### config.mk
export PLATFORM = asap7
export DESIGN_NAME = down_counter_timer
export DESIGN_NICKNAME = d
export VERILOG_FILES = /design/src/rtl/timer_pkg.sv /design/src/rtl/down_counter_datapath.sv /design/src/rtl/flipflop_d.sv /design/src/rtl/down_counter_timer.sv
export SDC_FILE = /design/constraint.sdc
export NUM_CORES = 1
export LEC_CHECK = 0
export ABC_AREA = 1
export BUFFER_PORTS_ARGS = -buffer_cell BUFx2_ASAP7_75t_R
export CORE_MARGIN = 1.2
export CORE_UTILIZATION = 35
export CORNER = BC
export DETAILED_ROUTE_END_ITERATION = 8
export GPL_ROUTABILITY_DRIVEN = 0
export PLACE_DENSITY = 0.61
export RECOVER_POWER = 50
export REMOVE_ABC_BUFFERS = 1
export SYNTH_ARGS = -nofsm -noshare
export SYNTH_HDL_FRONTEND = slang
export SYNTH_SLANG_ARGS = --single-unit
### constraint.sdc
# times in ps, capacitances in fF
create_clock -name clock -period 200 [get_ports clock]
set_clock_uncertainty 15 [all_clocks]
set_input_delay 40 -clock clock [delete_from_list [all_inputs] [get_ports clock]]
set_output_delay 40 -clock clock [all_outputs]
set_load 2 [all_outputs]
### src/rtl/timer_pkg.sv
// Shared encodings for the irrigation timer chain: FSM states and reload modes.
package timer_pkg;

    typedef enum logic [1:0] {
        ST_IDLE    = 2'd0,
        ST_RUNNING = 2'd1,
        ST_EXPIRED = 2'd2
    } state_t;

    localparam logic MODE_ONESHOT  = 1'b0;
    localparam logic MODE_PERIODIC = 1'b1;

endpackage

### src/rtl/down_counter_datapath.sv
// Count and reload registers for one timer stage: clamp on load,
// decrement or reload on command, zero decode straight from the count register.
module down_counter_datapath
    import timer_pkg::*;
#(
    parameter int WIDTH     = 4,
    parameter int MAX_VALUE = 9
) (
    input  logic             clock,
    input  logic             reset,
    input  logic             load_en,
    input  logic             dec_en,
    input  logic             reload_en,
    input  logic [WIDTH-1:0] load_value,
    output logic [WIDTH-1:0] count,
    output logic             zero
);

    localparam logic [WIDTH-1:0] MAX_V = WIDTH'(MAX_VALUE);

    logic [WIDTH-1:0] count_reg;
    logic [WIDTH-1:0] count_next;
    logic [WIDTH-1:0] reload_reg;
    logic [WIDTH-1:0] clamped_value;

    assign clamped_value = (load_value > MAX_V) ? MAX_V : load_value;

    // Controls are mutually exclusive from the FSM; the order only documents intent.
    always_comb begin
        count_next = count_reg;
        if (load_en) begin
            count_next = clamped_value;
        end else if (reload_en) begin
            count_next = reload_reg;
        end else if (dec_en) begin
            count_next = count_reg - 1'b1;
        end
    end

    genvar gi;
    generate
        for (gi = 0; gi < WIDTH; gi++) begin : g_count_bit
            flipflop_d u_ff (
                .clock (clock),
                .reset (reset),
                .set   (1'b0),
                .d     (count_next[gi]),
                .q     (count_reg[gi])
            );
        end
    endgenerate

    always_ff @(posedge clock or posedge reset) begin
        if (reset) begin
            reload_reg <= MAX_V;
        end else if (load_en) begin
            reload_reg <= clamped_value;
        end
    end

    assign count = count_reg;
    assign zero  = (count_reg == '0);

endmodule

### src/rtl/flipflop_d.sv
// Single D flip-flop with asynchronous reset and synchronous set.
module flipflop_d (
    input  logic clock,
    input  logic reset,
    input  logic set,
    input  logic d,
    output logic q
);

    always_ff @(posedge clock or posedge reset) begin
        if (reset) begin
            q <= 1'b0;
        end else if (set) begin
            q <= 1'b1;
        end else begin
            q <= d;
        end
    end

endmodule

### src/rtl/down_counter_timer.sv
// Loadable down-counter stage with start/stop control, one-shot or periodic
// reload, and a registered borrow pulse that ticks the next stage.
module down_counter_timer
    import timer_pkg::*;
#(
    parameter int WIDTH     = 4,
    parameter int MAX_VALUE = 9
) (
    input  logic             clock,
    input  logic             reset,
    input  logic             load,
    input  logic [WIDTH-1:0] load_value,
    input  logic             start,
    input  logic             stop,
    input  logic             periodic,
    input  logic             tick,
    output logic [WIDTH-1:0] q_bus,
    output logic             zero,
    output logic             borrow_out,
    output logic             running,
    output logic             done
);

    state_t state_reg;
    state_t state_next;
    logic   load_en;
    logic   dec_en;
    logic   reload_en;
    logic   expire;
    logic   borrow_reg;

    always_ff @(posedge clock or posedge reset) begin
        if (reset) begin
            state_reg  <= ST_IDLE;
            borrow_reg <= 1'b0;
        end else begin
            state_reg  <= state_next;
            borrow_reg <= expire;
        end
    end

    // Priority load > stop > start > tick; any control input consumes the cycle's tick.
    always_comb begin
        state_next = state_reg;
        load_en    = 1'b0;
        dec_en     = 1'b0;
        reload_en  = 1'b0;
        expire     = 1'b0;
        if (load) begin
            load_en    = 1'b1;
            state_next = ST_IDLE;
        end else if (stop) begin
            if (state_reg == ST_RUNNING) begin
                state_next = ST_IDLE;
            end
        end else if (start) begin
            case (state_reg)
                ST_IDLE:    state_next = ST_RUNNING;
                ST_EXPIRED: begin
                    state_next = ST_RUNNING;
                    reload_en  = 1'b1;
                end
                default:    state_next = state_reg;
            endcase
        end else if (tick && state_reg == ST_RUNNING) begin
            if (zero) begin
                expire = 1'b1;
                if (periodic == MODE_PERIODIC) begin
                    reload_en = 1'b1;
                end else begin
                    state_next = ST_EXPIRED;
                end
            end else begin
                dec_en = 1'b1;
            end
        end
    end

    down_counter_datapath #(
        .WIDTH     (WIDTH),
        .MAX_VALUE (MAX_VALUE)
    ) u_datapath (
        .clock      (clock),
        .reset      (reset),
        .load_en    (load_en),
        .dec_en     (dec_en),
        .reload_en  (reload_en),
        .load_value (load_value),
        .count      (q_bus),
        .zero       (zero)
    );

    assign borrow_out = borrow_reg;
    assign running    = (state_reg == ST_RUNNING);
    assign done       = (state_reg == ST_EXPIRED);

endmodule

==> results of run 1 <==
final cells by class:
class	count	area (um^2)
tie	11	0.481
clock buffer	4	0.292
inverter	23	1.05
sequential	11	4.17
fill	193	19.1
timing repair buffer	29	2.33
multi-input combinational	66	7.25
tap	44	1.28
routing by layer:
metal	track usage (%)	share of wire [%]
M2	10.1	41
M3	8.36	46
M4	1.60	7.5
M5	2.29	4.6
M6	0	0
M7	0	0
cell usage after synthesis, drive strengths merged:
cell type / number
AND2: 5
AND3: 5
AO21: 4
AO22: 1
AOI21: 10
BUF: 5
DFFASRHQN: 11
INV: 23
NAND2: 16
NAND3: 2
NOR2: 6
NOR3: 3
OA21: 2
OA211: 1
OAI21: 7
OR2: 1
OR3: 1
TIEHI: 1
XOR2: 2
what timing repair did:
action,4_1_cts,5_1_grt
gates resized for setup,0,1
endpoints found under the setup margin,0,3
setup buffers,0,2
through the flow:
step | power (W) | cell area [um^2] | cells | utilization (%) | hold slack (ps)
5_1_grt | 0.000262 | 16.9 | 188 | 46.9 | 9.19
3_5_place_dp | 0.000192 | 16.3 | 182 | 45.3 | 25.5
6_report | 0.000250 | 16.9 | 188 | 46.9 | 9.76
4_1_cts | 0.000249 | 16.6 | 186 | 46.1 | 9.27
3_3_place_gp | 0.000192 | 16.3 | 182 | 45.3 | 25.2
2_1_floorplan | 0.000160 | 12.9 | 111 | - | 20.3
power groups by stage:
stage                     combinational [W]  clock [W]  sequential (W)
after detailed placement           0.000109          0       0.0000836
after floorplan                   0.0000728          0       0.0000868
final                              0.000112  0.0000560       0.0000819
after global placement             0.000108          0       0.0000833
after global routing               0.000118  0.0000612       0.0000825
after CTS                          0.000109  0.0000577       0.0000820
final timing paths:
| check | depth (start not counted) | end |
|---|---|---|
| hold reg to reg | 1 | u_datapath.reload_reg[0] |
| max in group asynchronous | 2 | u_datapath.reload_reg[0] |
| hold / removal | 2 | u_datapath.reload_reg[2] |
| setup reg to reg | 8 | u_datapath.g_count_bit[3].u_ff.q |
| min in group clock | 3 | u_datapath.reload_reg[3] |
| setup / recovery | 4 | q_bus[0] |
layout by cell type (no fill, tap or decap):
cell type and instances:
NOR2x2 2, AO22x1 1, BUFx6f 1, INVx1 22, OR3x1 1, OA211x2 1
NAND2x2 2, OA21x2 2, NOR3x1 2, OAI21x1 7, AND2x2 5, AOI21x1 10
DFFASRHQNx1 11, AO21x1 4, NAND2x1 14, AND3x1 5, NAND3x1 2, TIEHIx1 11
NOR2x1 4, BUFx2 22, BUFx3 10, INVx4 1, OR2x2 1, NOR3x2 1
XOR2x2 2
worst max-delay path, cell delays in order, from the launching register on:
cell and delay, ps:
DFFASRHQNx1 49, BUFx3 18, BUFx3 13, INVx1 9
BUFx2 17
kinds of logic (layout without fill, tap and decap cells):
family / Yosys count / count (layout) / synth area share (%)
XOR/XNOR: 2 / 2 / 2.47
flip-flops: 11 / 11 / 32.1
other: 1 / 11 / 0.336
buffers and inverters: 28 / 56 / 12.3
AO/OA/AOI/OAI: 25 / 25 / 21.4
AND/OR/NAND/NOR: 39 / 39 / 31.4
==> results.py, run 1 <==
metrics = {
    "floorplan": {
        "die_w_um": 8.50,
        "coreArea_um2": 35.9,
        "fp.dieArea_um2": 72.2,
        "io_pins": 19,
        "rows": 22,
        "die_h_um": 8.50,
        "start_util_pct": 36.2,
    },
    "synth": {
        "yosysTopAreaCellShare_pct": 32.1,
        "seq_area_frac_synth_pct": 32.1,
        "synthTopCellsByArea": "DFFASRHQNx1, NAND2x1, AOI21x1",
        "ys_types": 24,
        "synth_top_area_cell": "DFFASRHQNx1",
        "syn_avg_cell_area_um2": 0.123,
        "ys_warn_count": 1,
        "synth-seq-cells": 11,
        "synth_area_um2": 13.0,
        "synthCells": 106,
    },
    "power": {
        "power.density_mw_per_mm2": 14800,
        "combPwrFrac_pct": 44.7,
        "p_leak_nw": 8.50,
        "p_sw_share_pct": 38.4,
        "p_switching_w": 0.0000959,
        "clockPowerShare_pct": 22.4,
        "internal_power_w": 0.000154,
        "p_seq_share_pct": 32.8,
        "vdd_drop_max_uv": 2710,
    },
    "cts": {
        "h-tree-depth": 1,
        "cts_tree": "built",
        "cts_buffers": 3,
        "clkSinkCount": 11,
        "hold_buffers": 0,
        "clock-root-buffer": "BUFx2",
        "clk_path_buf_depth": 2,
        "clock_latency_ps": 30,
        "clkTransAtPathRegs_ps": 16,
    },
    "timing": {
        "tns_ps": 0,
        "finalWorstSetupSlack_ps": 8.56,
        "fmax_mhz": 5220,
        "finalCritPeriodShare_pct": 95.7,
        "hold_violations": 0,
        "setup_viol": 0,
        "drv_slew": 0,
        "worst_pin_slew_ps": 77.1,
        "fin_crit_ps": 191,
        "rsz0062_at_grt": "no",
        "max-slew-margin-rel_pct": 75.9,
    },
    "critical_path": {
        "path_class": "reg2out",
        "r2r_slack_ps": 10,
        "worstReg2RegStart": "state_reg[0]",
        "cp-startpoint": "u_datapath.g_count_bit[0].u_ff.q",
        "crit_path_start_kind": "flop",
        "path_max_fanout": 3,
        "cp-end-kind": "output port",
        "critPathRequiredTime_ps": 145,
        "crit_arrival_ps": 136,
    },
    "route": {
        "wl_m3_um": 110,
        "ant_nets": 0,
        "vias": 955,
        "dr.pass1.iters": 2,
        "wl_per_cell_um": 1.27,
        "routedLengthm2_um": 98,
        "drt-initial-drc-count": 18,
        "dr_wl_m4_um": 18,
        "drt_wl_total_um": 239,
        "viasPerCell": 5.08,
        "drcViolationCount": 0,
    },
    "finish": {
        "drive_gt1_share_pct": 34.7,
        "syn2layout_area_growth_pct": 29.6,
        "diodes": 0,
        "fin_nets": 156,
    },
    "global_routing": {
        "grt_pass1_vias": 934,
        "grt_max_degree": 12,
        "grt-ovfl-total": 0,
        "grtUsageTotal_pct": 4.55,
        "grt_pass1_wl_um": 406,
    },
    "hold_path": {
        "hold_path.class": "in2async",
    },
    "place": {
        "dp_slack_ps": 8.81,
        "io_buffers": 18,
        "hpwl_um": 199,
    },
    "job": {
        "cap_viol_max_count": 0,
    },
    "status": {
        "status": "finished clean",
    },
}
(Power assumes the default switching activity.)
==> inputs of run 2 (changes only) <==
MAX_ROUTING_LAYER = M5   (was not set)
==> results.py, run 2 (synthesis results as in run 1) <==
metrics = {
    "timing": {
        "tns_ps": 0,
        "finalCritPeriodShare_pct": 95.5,
        "fmax_mhz": 5240,
        "worst_pin_slew_ps": 79.1,
        "drv_slew": 0,
        "rsz0062_at_grt": "no",
        "setup_viol": 0,
        "fin_crit_ps": 191,
        "hold_violations": 0,
        "max-slew-margin-rel_pct": 75.3,
    },
    "floorplan": {
        "die_h_um": 8.50,
        "start_util_pct": 36.2,
        "rows": 22,
        "die_w_um": 8.50,
        "coreArea_um2": 35.9,
        "fp.dieArea_um2": 72.2,
        "io_pins": 19,
    },
    "route": {
        "drt_wl_total_um": 232,
        "viasPerCell": 4.78,
        "drcViolationCount": 0,
        "wl_m3_um": 101,
        "dr_wl_m4_um": 9,
        "vias": 890,
        "routedLengthm2_um": 108,
        "highest_layer": "M5",
        "wl_per_cell_um": 1.25,
        "drt-initial-drc-count": 16,
        "ant_nets": 0,
        "dr.pass1.iters": 2,
    },
    "cts": {
        "clkSinkCount": 11,
        "clock-root-buffer": "BUFx2",
        "hold_buffers": 0,
        "clk_path_buf_depth": 2,
        "clkTransAtPathRegs_ps": 17,
        "cts_tree": "built",
        "cts_setup_buffers": 0,
        "postCtsResizedCells": 0,
        "cts_buffers": 3,
        "clock_latency_ps": 30,
        "h-tree-depth": 1,
    },
    "critical_path": {
        "critPathBufInv": 0,
        "crit_arrival_ps": 203,
        "slowest_stage": "DFFASRHQNx1",
        "crit_top_cell": "AOI21x1",
        "slowest_delay_ps": 49,
        "path_max_fanout": 9,
        "crit_path_start_kind": "flop",
        "ff2ff_path_depth": 6,
        "critPathTopFamily": "simple AND/OR/NAND/NOR gates",
        "path_class": "reg2reg",
        "critPathRequiredTime_ps": 212,
        "cp-end-kind": "flop",
        "path_depth": 6,
        "crit_chain": "AND2x2 -> NAND2x1 -> NOR3x2 -> AOI21x1 -> AND3x1 -> AOI21x1",
    },
    "status": {
        "status": "finished clean",
    },
    "power": {
        "vdd_drop_max_uv": 2760,
        "power.density_mw_per_mm2": 14900,
        "p_leak_nw": 8.03,
    },
    "finish": {
        "drive_gt1_share_pct": 33.1,
        "fin_nets": 154,
        "diodes": 0,
        "layout.cells.non_filler": 186,
        "post-route-cell-area_um2": 16.5,
        "final_cell_mix": "BUFx2, INVx1, NAND2x1",
        "mostFrequentLayoutCell": "BUFx2",
        "syn2layout_area_growth_pct": 27.2,
    },
    "global_routing": {
        "grt_pass1_vias": 931,
        "grt-ovfl-total": 0,
        "grt_pass1_wl_um": 395,
        "grtUsageTotal_pct": 5.82,
        "grt_max_degree": 12,
    },
    "hold_path": {
        "hold_path.class": "in2async",
    },
    "place": {
        "dp.cells": 182,
        "hpwl_um": 201,
        "placed_area_um2": 16.3,
        "io_buffers": 18,
    },
    "job": {
        "cap_viol_max_count": 0,
    },
}
## run 2: worst reg2reg max path, stage by stage (launching register included)
cell         delay, ps
DFFASRHQNx1         49
AND2x2              22
NAND2x1             21
NOR3x2              14
AOI21x1             31
AND3x1              30
AOI21x1              7
## run 2: power breakdown
part	switching (W)	internal (W)	leakage [nW]
sequential	0.00000804	0.0000739	1.24
clock	0.0000297	0.0000266	0.174
combinational	0.0000568	0.0000512	6.61
total	0.0000946	0.000152	8.03
## run 2: area by class of cell
type	count	area (um^2)
Clock buffer	4	0.292
Fill cell	195	19.4
Inverter	23	1.05
Multi-Input combinational cell	66	7.19
Sequential cell	11	4.17
Tap cell	44	1.28
Tie cell	11	0.481
Timing Repair Buffer	27	2.08
## run 2: path summary, 6_finish.rpt
| path | startpoint | to | slack, ps |
|---|---|---|---|
| max | u_datapath.g_count_bit[0].u_ff.q | u_datapath.g_count_bit[0].u_ff.q | 9 |
| min | reset | state_reg[0] | 10 |
| max reg2reg | u_datapath.g_count_bit[0].u_ff.q | u_datapath.g_count_bit[0].u_ff.q | 9 |
| min reg2reg | u_datapath.reload_reg[0] | u_datapath.reload_reg[0] | 26 |
| max in group asynchronous | reset | u_datapath.reload_reg[0] | 123 |
| min in group clock | load_value[3] | u_datapath.reload_reg[3] | 19 |
## run 2: stage by stage
stage,utilization [%],hold slack (ps),power (W),worst slack [ps]
finish,46.1,10.3,0.000246,9.02
global route,46.1,11.4,0.000258,0.197
CTS,46.1,9.24,0.000249,7.58
detailed placement,45.3,25.5,0.000193,8.88
global placement,45.3,25.2,0.000192,11.1
floorplan,-,20.3,0.000160,4.06
## run 2: metal layers
layer / GRT usage (%) / vias to the layer above
M4: 0.888 / 9
M6: - / 0
M3: 8.04 / 27
M1: - / 386
M2: 11.0 / 468
M5: 1.98 / 0
M7: - / -
==> inputs of run 3 (changes only) <==
PLACE_DENSITY = 0.59   (was 0.61)
SKIP_CTS_REPAIR_TIMING = 1   (was not set)
clock period = 179 ps   (was 200 ps; I/O delays follow)
==> results.py, run 3 (synthesis results as in run 1) <==
metrics = {
    "floorplan": {
        "start_util_pct": 36.2,
        "fp.dieArea_um2": 72.2,
        "coreArea_um2": 35.9,
        "rows": 22,
        "die_h_um": 8.50,
        "io_pins": 19,
        "die_w_um": 8.50,
    },
    "cts": {
        "clock-root-buffer": "BUFx2",
        "clk_path_buf_depth": 2,
        "h-tree-depth": 1,
        "clock_latency_ps": 30,
        "clkTransAtPathRegs_ps": 16,
        "cts_tree": "built",
        "cts_buffers": 3,
        "clkSinkCount": 11,
    },
    "timing": {
        "setup_viol": 6,
        "rsz0062_at_grt": "yes",
        "finalWorstSetupSlack_ps": -7.68,
        "finalCritPeriodShare_pct": 104,
        "worst_pin_slew_ps": 75.8,
        "tns_ps": -27.1,
        "fmax_mhz": 5360,
        "whs_ps": 5.26,
        "drv_slew": 0,
        "hold_violations": 0,
        "max-slew-margin-rel_pct": 76.3,
        "fin_crit_ps": 187,
    },
    "finish": {
        "drive_gt1_share_pct": 40.1,
        "diodes": 0,
        "fin_util_pct": 49.4,
        "syn2layout_area_growth_pct": 36.3,
        "layout.cells.non_filler": 196,
        "final_cell_mix": "INVx1, BUFx2, BUFx3",
        "fin_nets": 164,
    },
    "route": {
        "routedLengthm2_um": 99,
        "dr_wl_m4_um": 14,
        "vias": 968,
        "drt-initial-drc-count": 6,
        "drcViolationCount": 0,
        "drt_wl_total_um": 241,
        "highest_layer": "M5",
        "wl_m3_um": 118,
        "wl_per_cell_um": 1.23,
        "dr.pass1.iters": 2,
        "ant_nets": 0,
        "viasPerCell": 4.94,
    },
    "critical_path": {
        "path_depth": 8,
        "path_class": "reg2reg",
        "crit_top_cell": "OAI21x1",
        "ff2ff_path_depth": 8,
        "path_max_fanout": 7,
        "slowest_stage": "DFFASRHQNx1",
        "crit_path_start_kind": "flop",
        "crit_arrival_ps": 190,
        "cp-end-kind": "flop",
        "critPathBufInv": 2,
        "critPathRequiredTime_ps": 182,
        "slowest_delay_ps": 56,
        "crit_chain": "INVx4 -> NOR2x2 -> AND3x4 -> INVx2 -> OAI21x1 -> NAND2x1 -> AOI21x1 -> OAI21x1",
        "critPathTopFamily": "flip-flops",
    },
    "power": {
        "vdd_drop_max_uv": 3370,
        "p_leak_nw": 9.47,
        "power.density_mw_per_mm2": 16100,
        "total_power_w": 0.000285,
    },
    "status": {
        "violations": "setup timing",
        "status": "finished, violations left",
    },
    "global_routing": {
        "grt-ovfl-total": 0,
        "grt_pass1_wl_um": 405,
        "grt_pass1_vias": 941,
        "grt_max_degree": 12,
        "grtUsageTotal_pct": 5.90,
    },
    "place": {
        "io_buffers": 18,
        "dp.cells": 189,
        "hpwl_um": 204,
    },
    "job": {
        "cap_viol_max_count": 0,
    },
    "hold_path": {
        "hold_path.class": "in2async",
    },
}
run 3: cell type report:
type | count | area, um^2
fill | 224 | 18.2
multi-input combinational | 66 | 7.36
sequential | 11 | 4.17
timing repair buffer | 37 | 3.06
tap | 44 | 1.28
inverter | 23 | 1.08
tie | 11 | 0.481
clock buffer | 4 | 0.292
run 3: through the flow:
stage / cell area (um^2) / setup WS (ps)
after floorplan: 12.9 / -16.9
after global routing: 17.7 / -13.9
final: 17.7 / -7.68
after global placement: 16.9 / -7.33
after CTS: 17.2 / -11.2
after detailed placement: 16.9 / -8.04
run 3: per-layer routing:
metal	GRT usage (%)	vias to the layer above
M2	10.1	518
M6	-	0
M4	1.18	9
M1	-	406
M5	1.86	0
M3	8.91	35
M7	-	-
run 3: path summary, 6_finish.rpt:
kind | slack [ps] | endpoint | from
worst max-delay path | -8 | u_datapath.g_count_bit[3].u_ff.q | state_reg[0]
worst min-delay path | 5 | state_reg[1] | reset
max in group asynchronous | 107 | u_datapath.reload_reg[0] | reset
worst max register to register | -8 | u_datapath.g_count_bit[3].u_ff.q | state_reg[0]
min in group clock | 15 | u_datapath.reload_reg[3] | load_value[3]
worst min register to register | 27 | u_datapath.reload_reg[0] | u_datapath.reload_reg[0]
run 3: worst reg2reg max path, stage delays in order, from the launching register on:
cell and delay [ps]:
DFFASRHQNx1 56, INVx4 13, NOR2x2 9, AND3x4 19, INVx2 6, OAI21x1 19
NAND2x1 18, AOI21x1 9, OAI21x1 9
run 3: report_power, final:
part	internal, W	total, W	switching, W	leakage (nW)
logic	0.0000643	0.000131	0.0000667	8.05
registers	0.0000825	0.0000915	0.00000897	1.24
clock network	0.0000297	0.0000621	0.0000325	0.174
total	0.000177	0.000285	0.000108	9.47
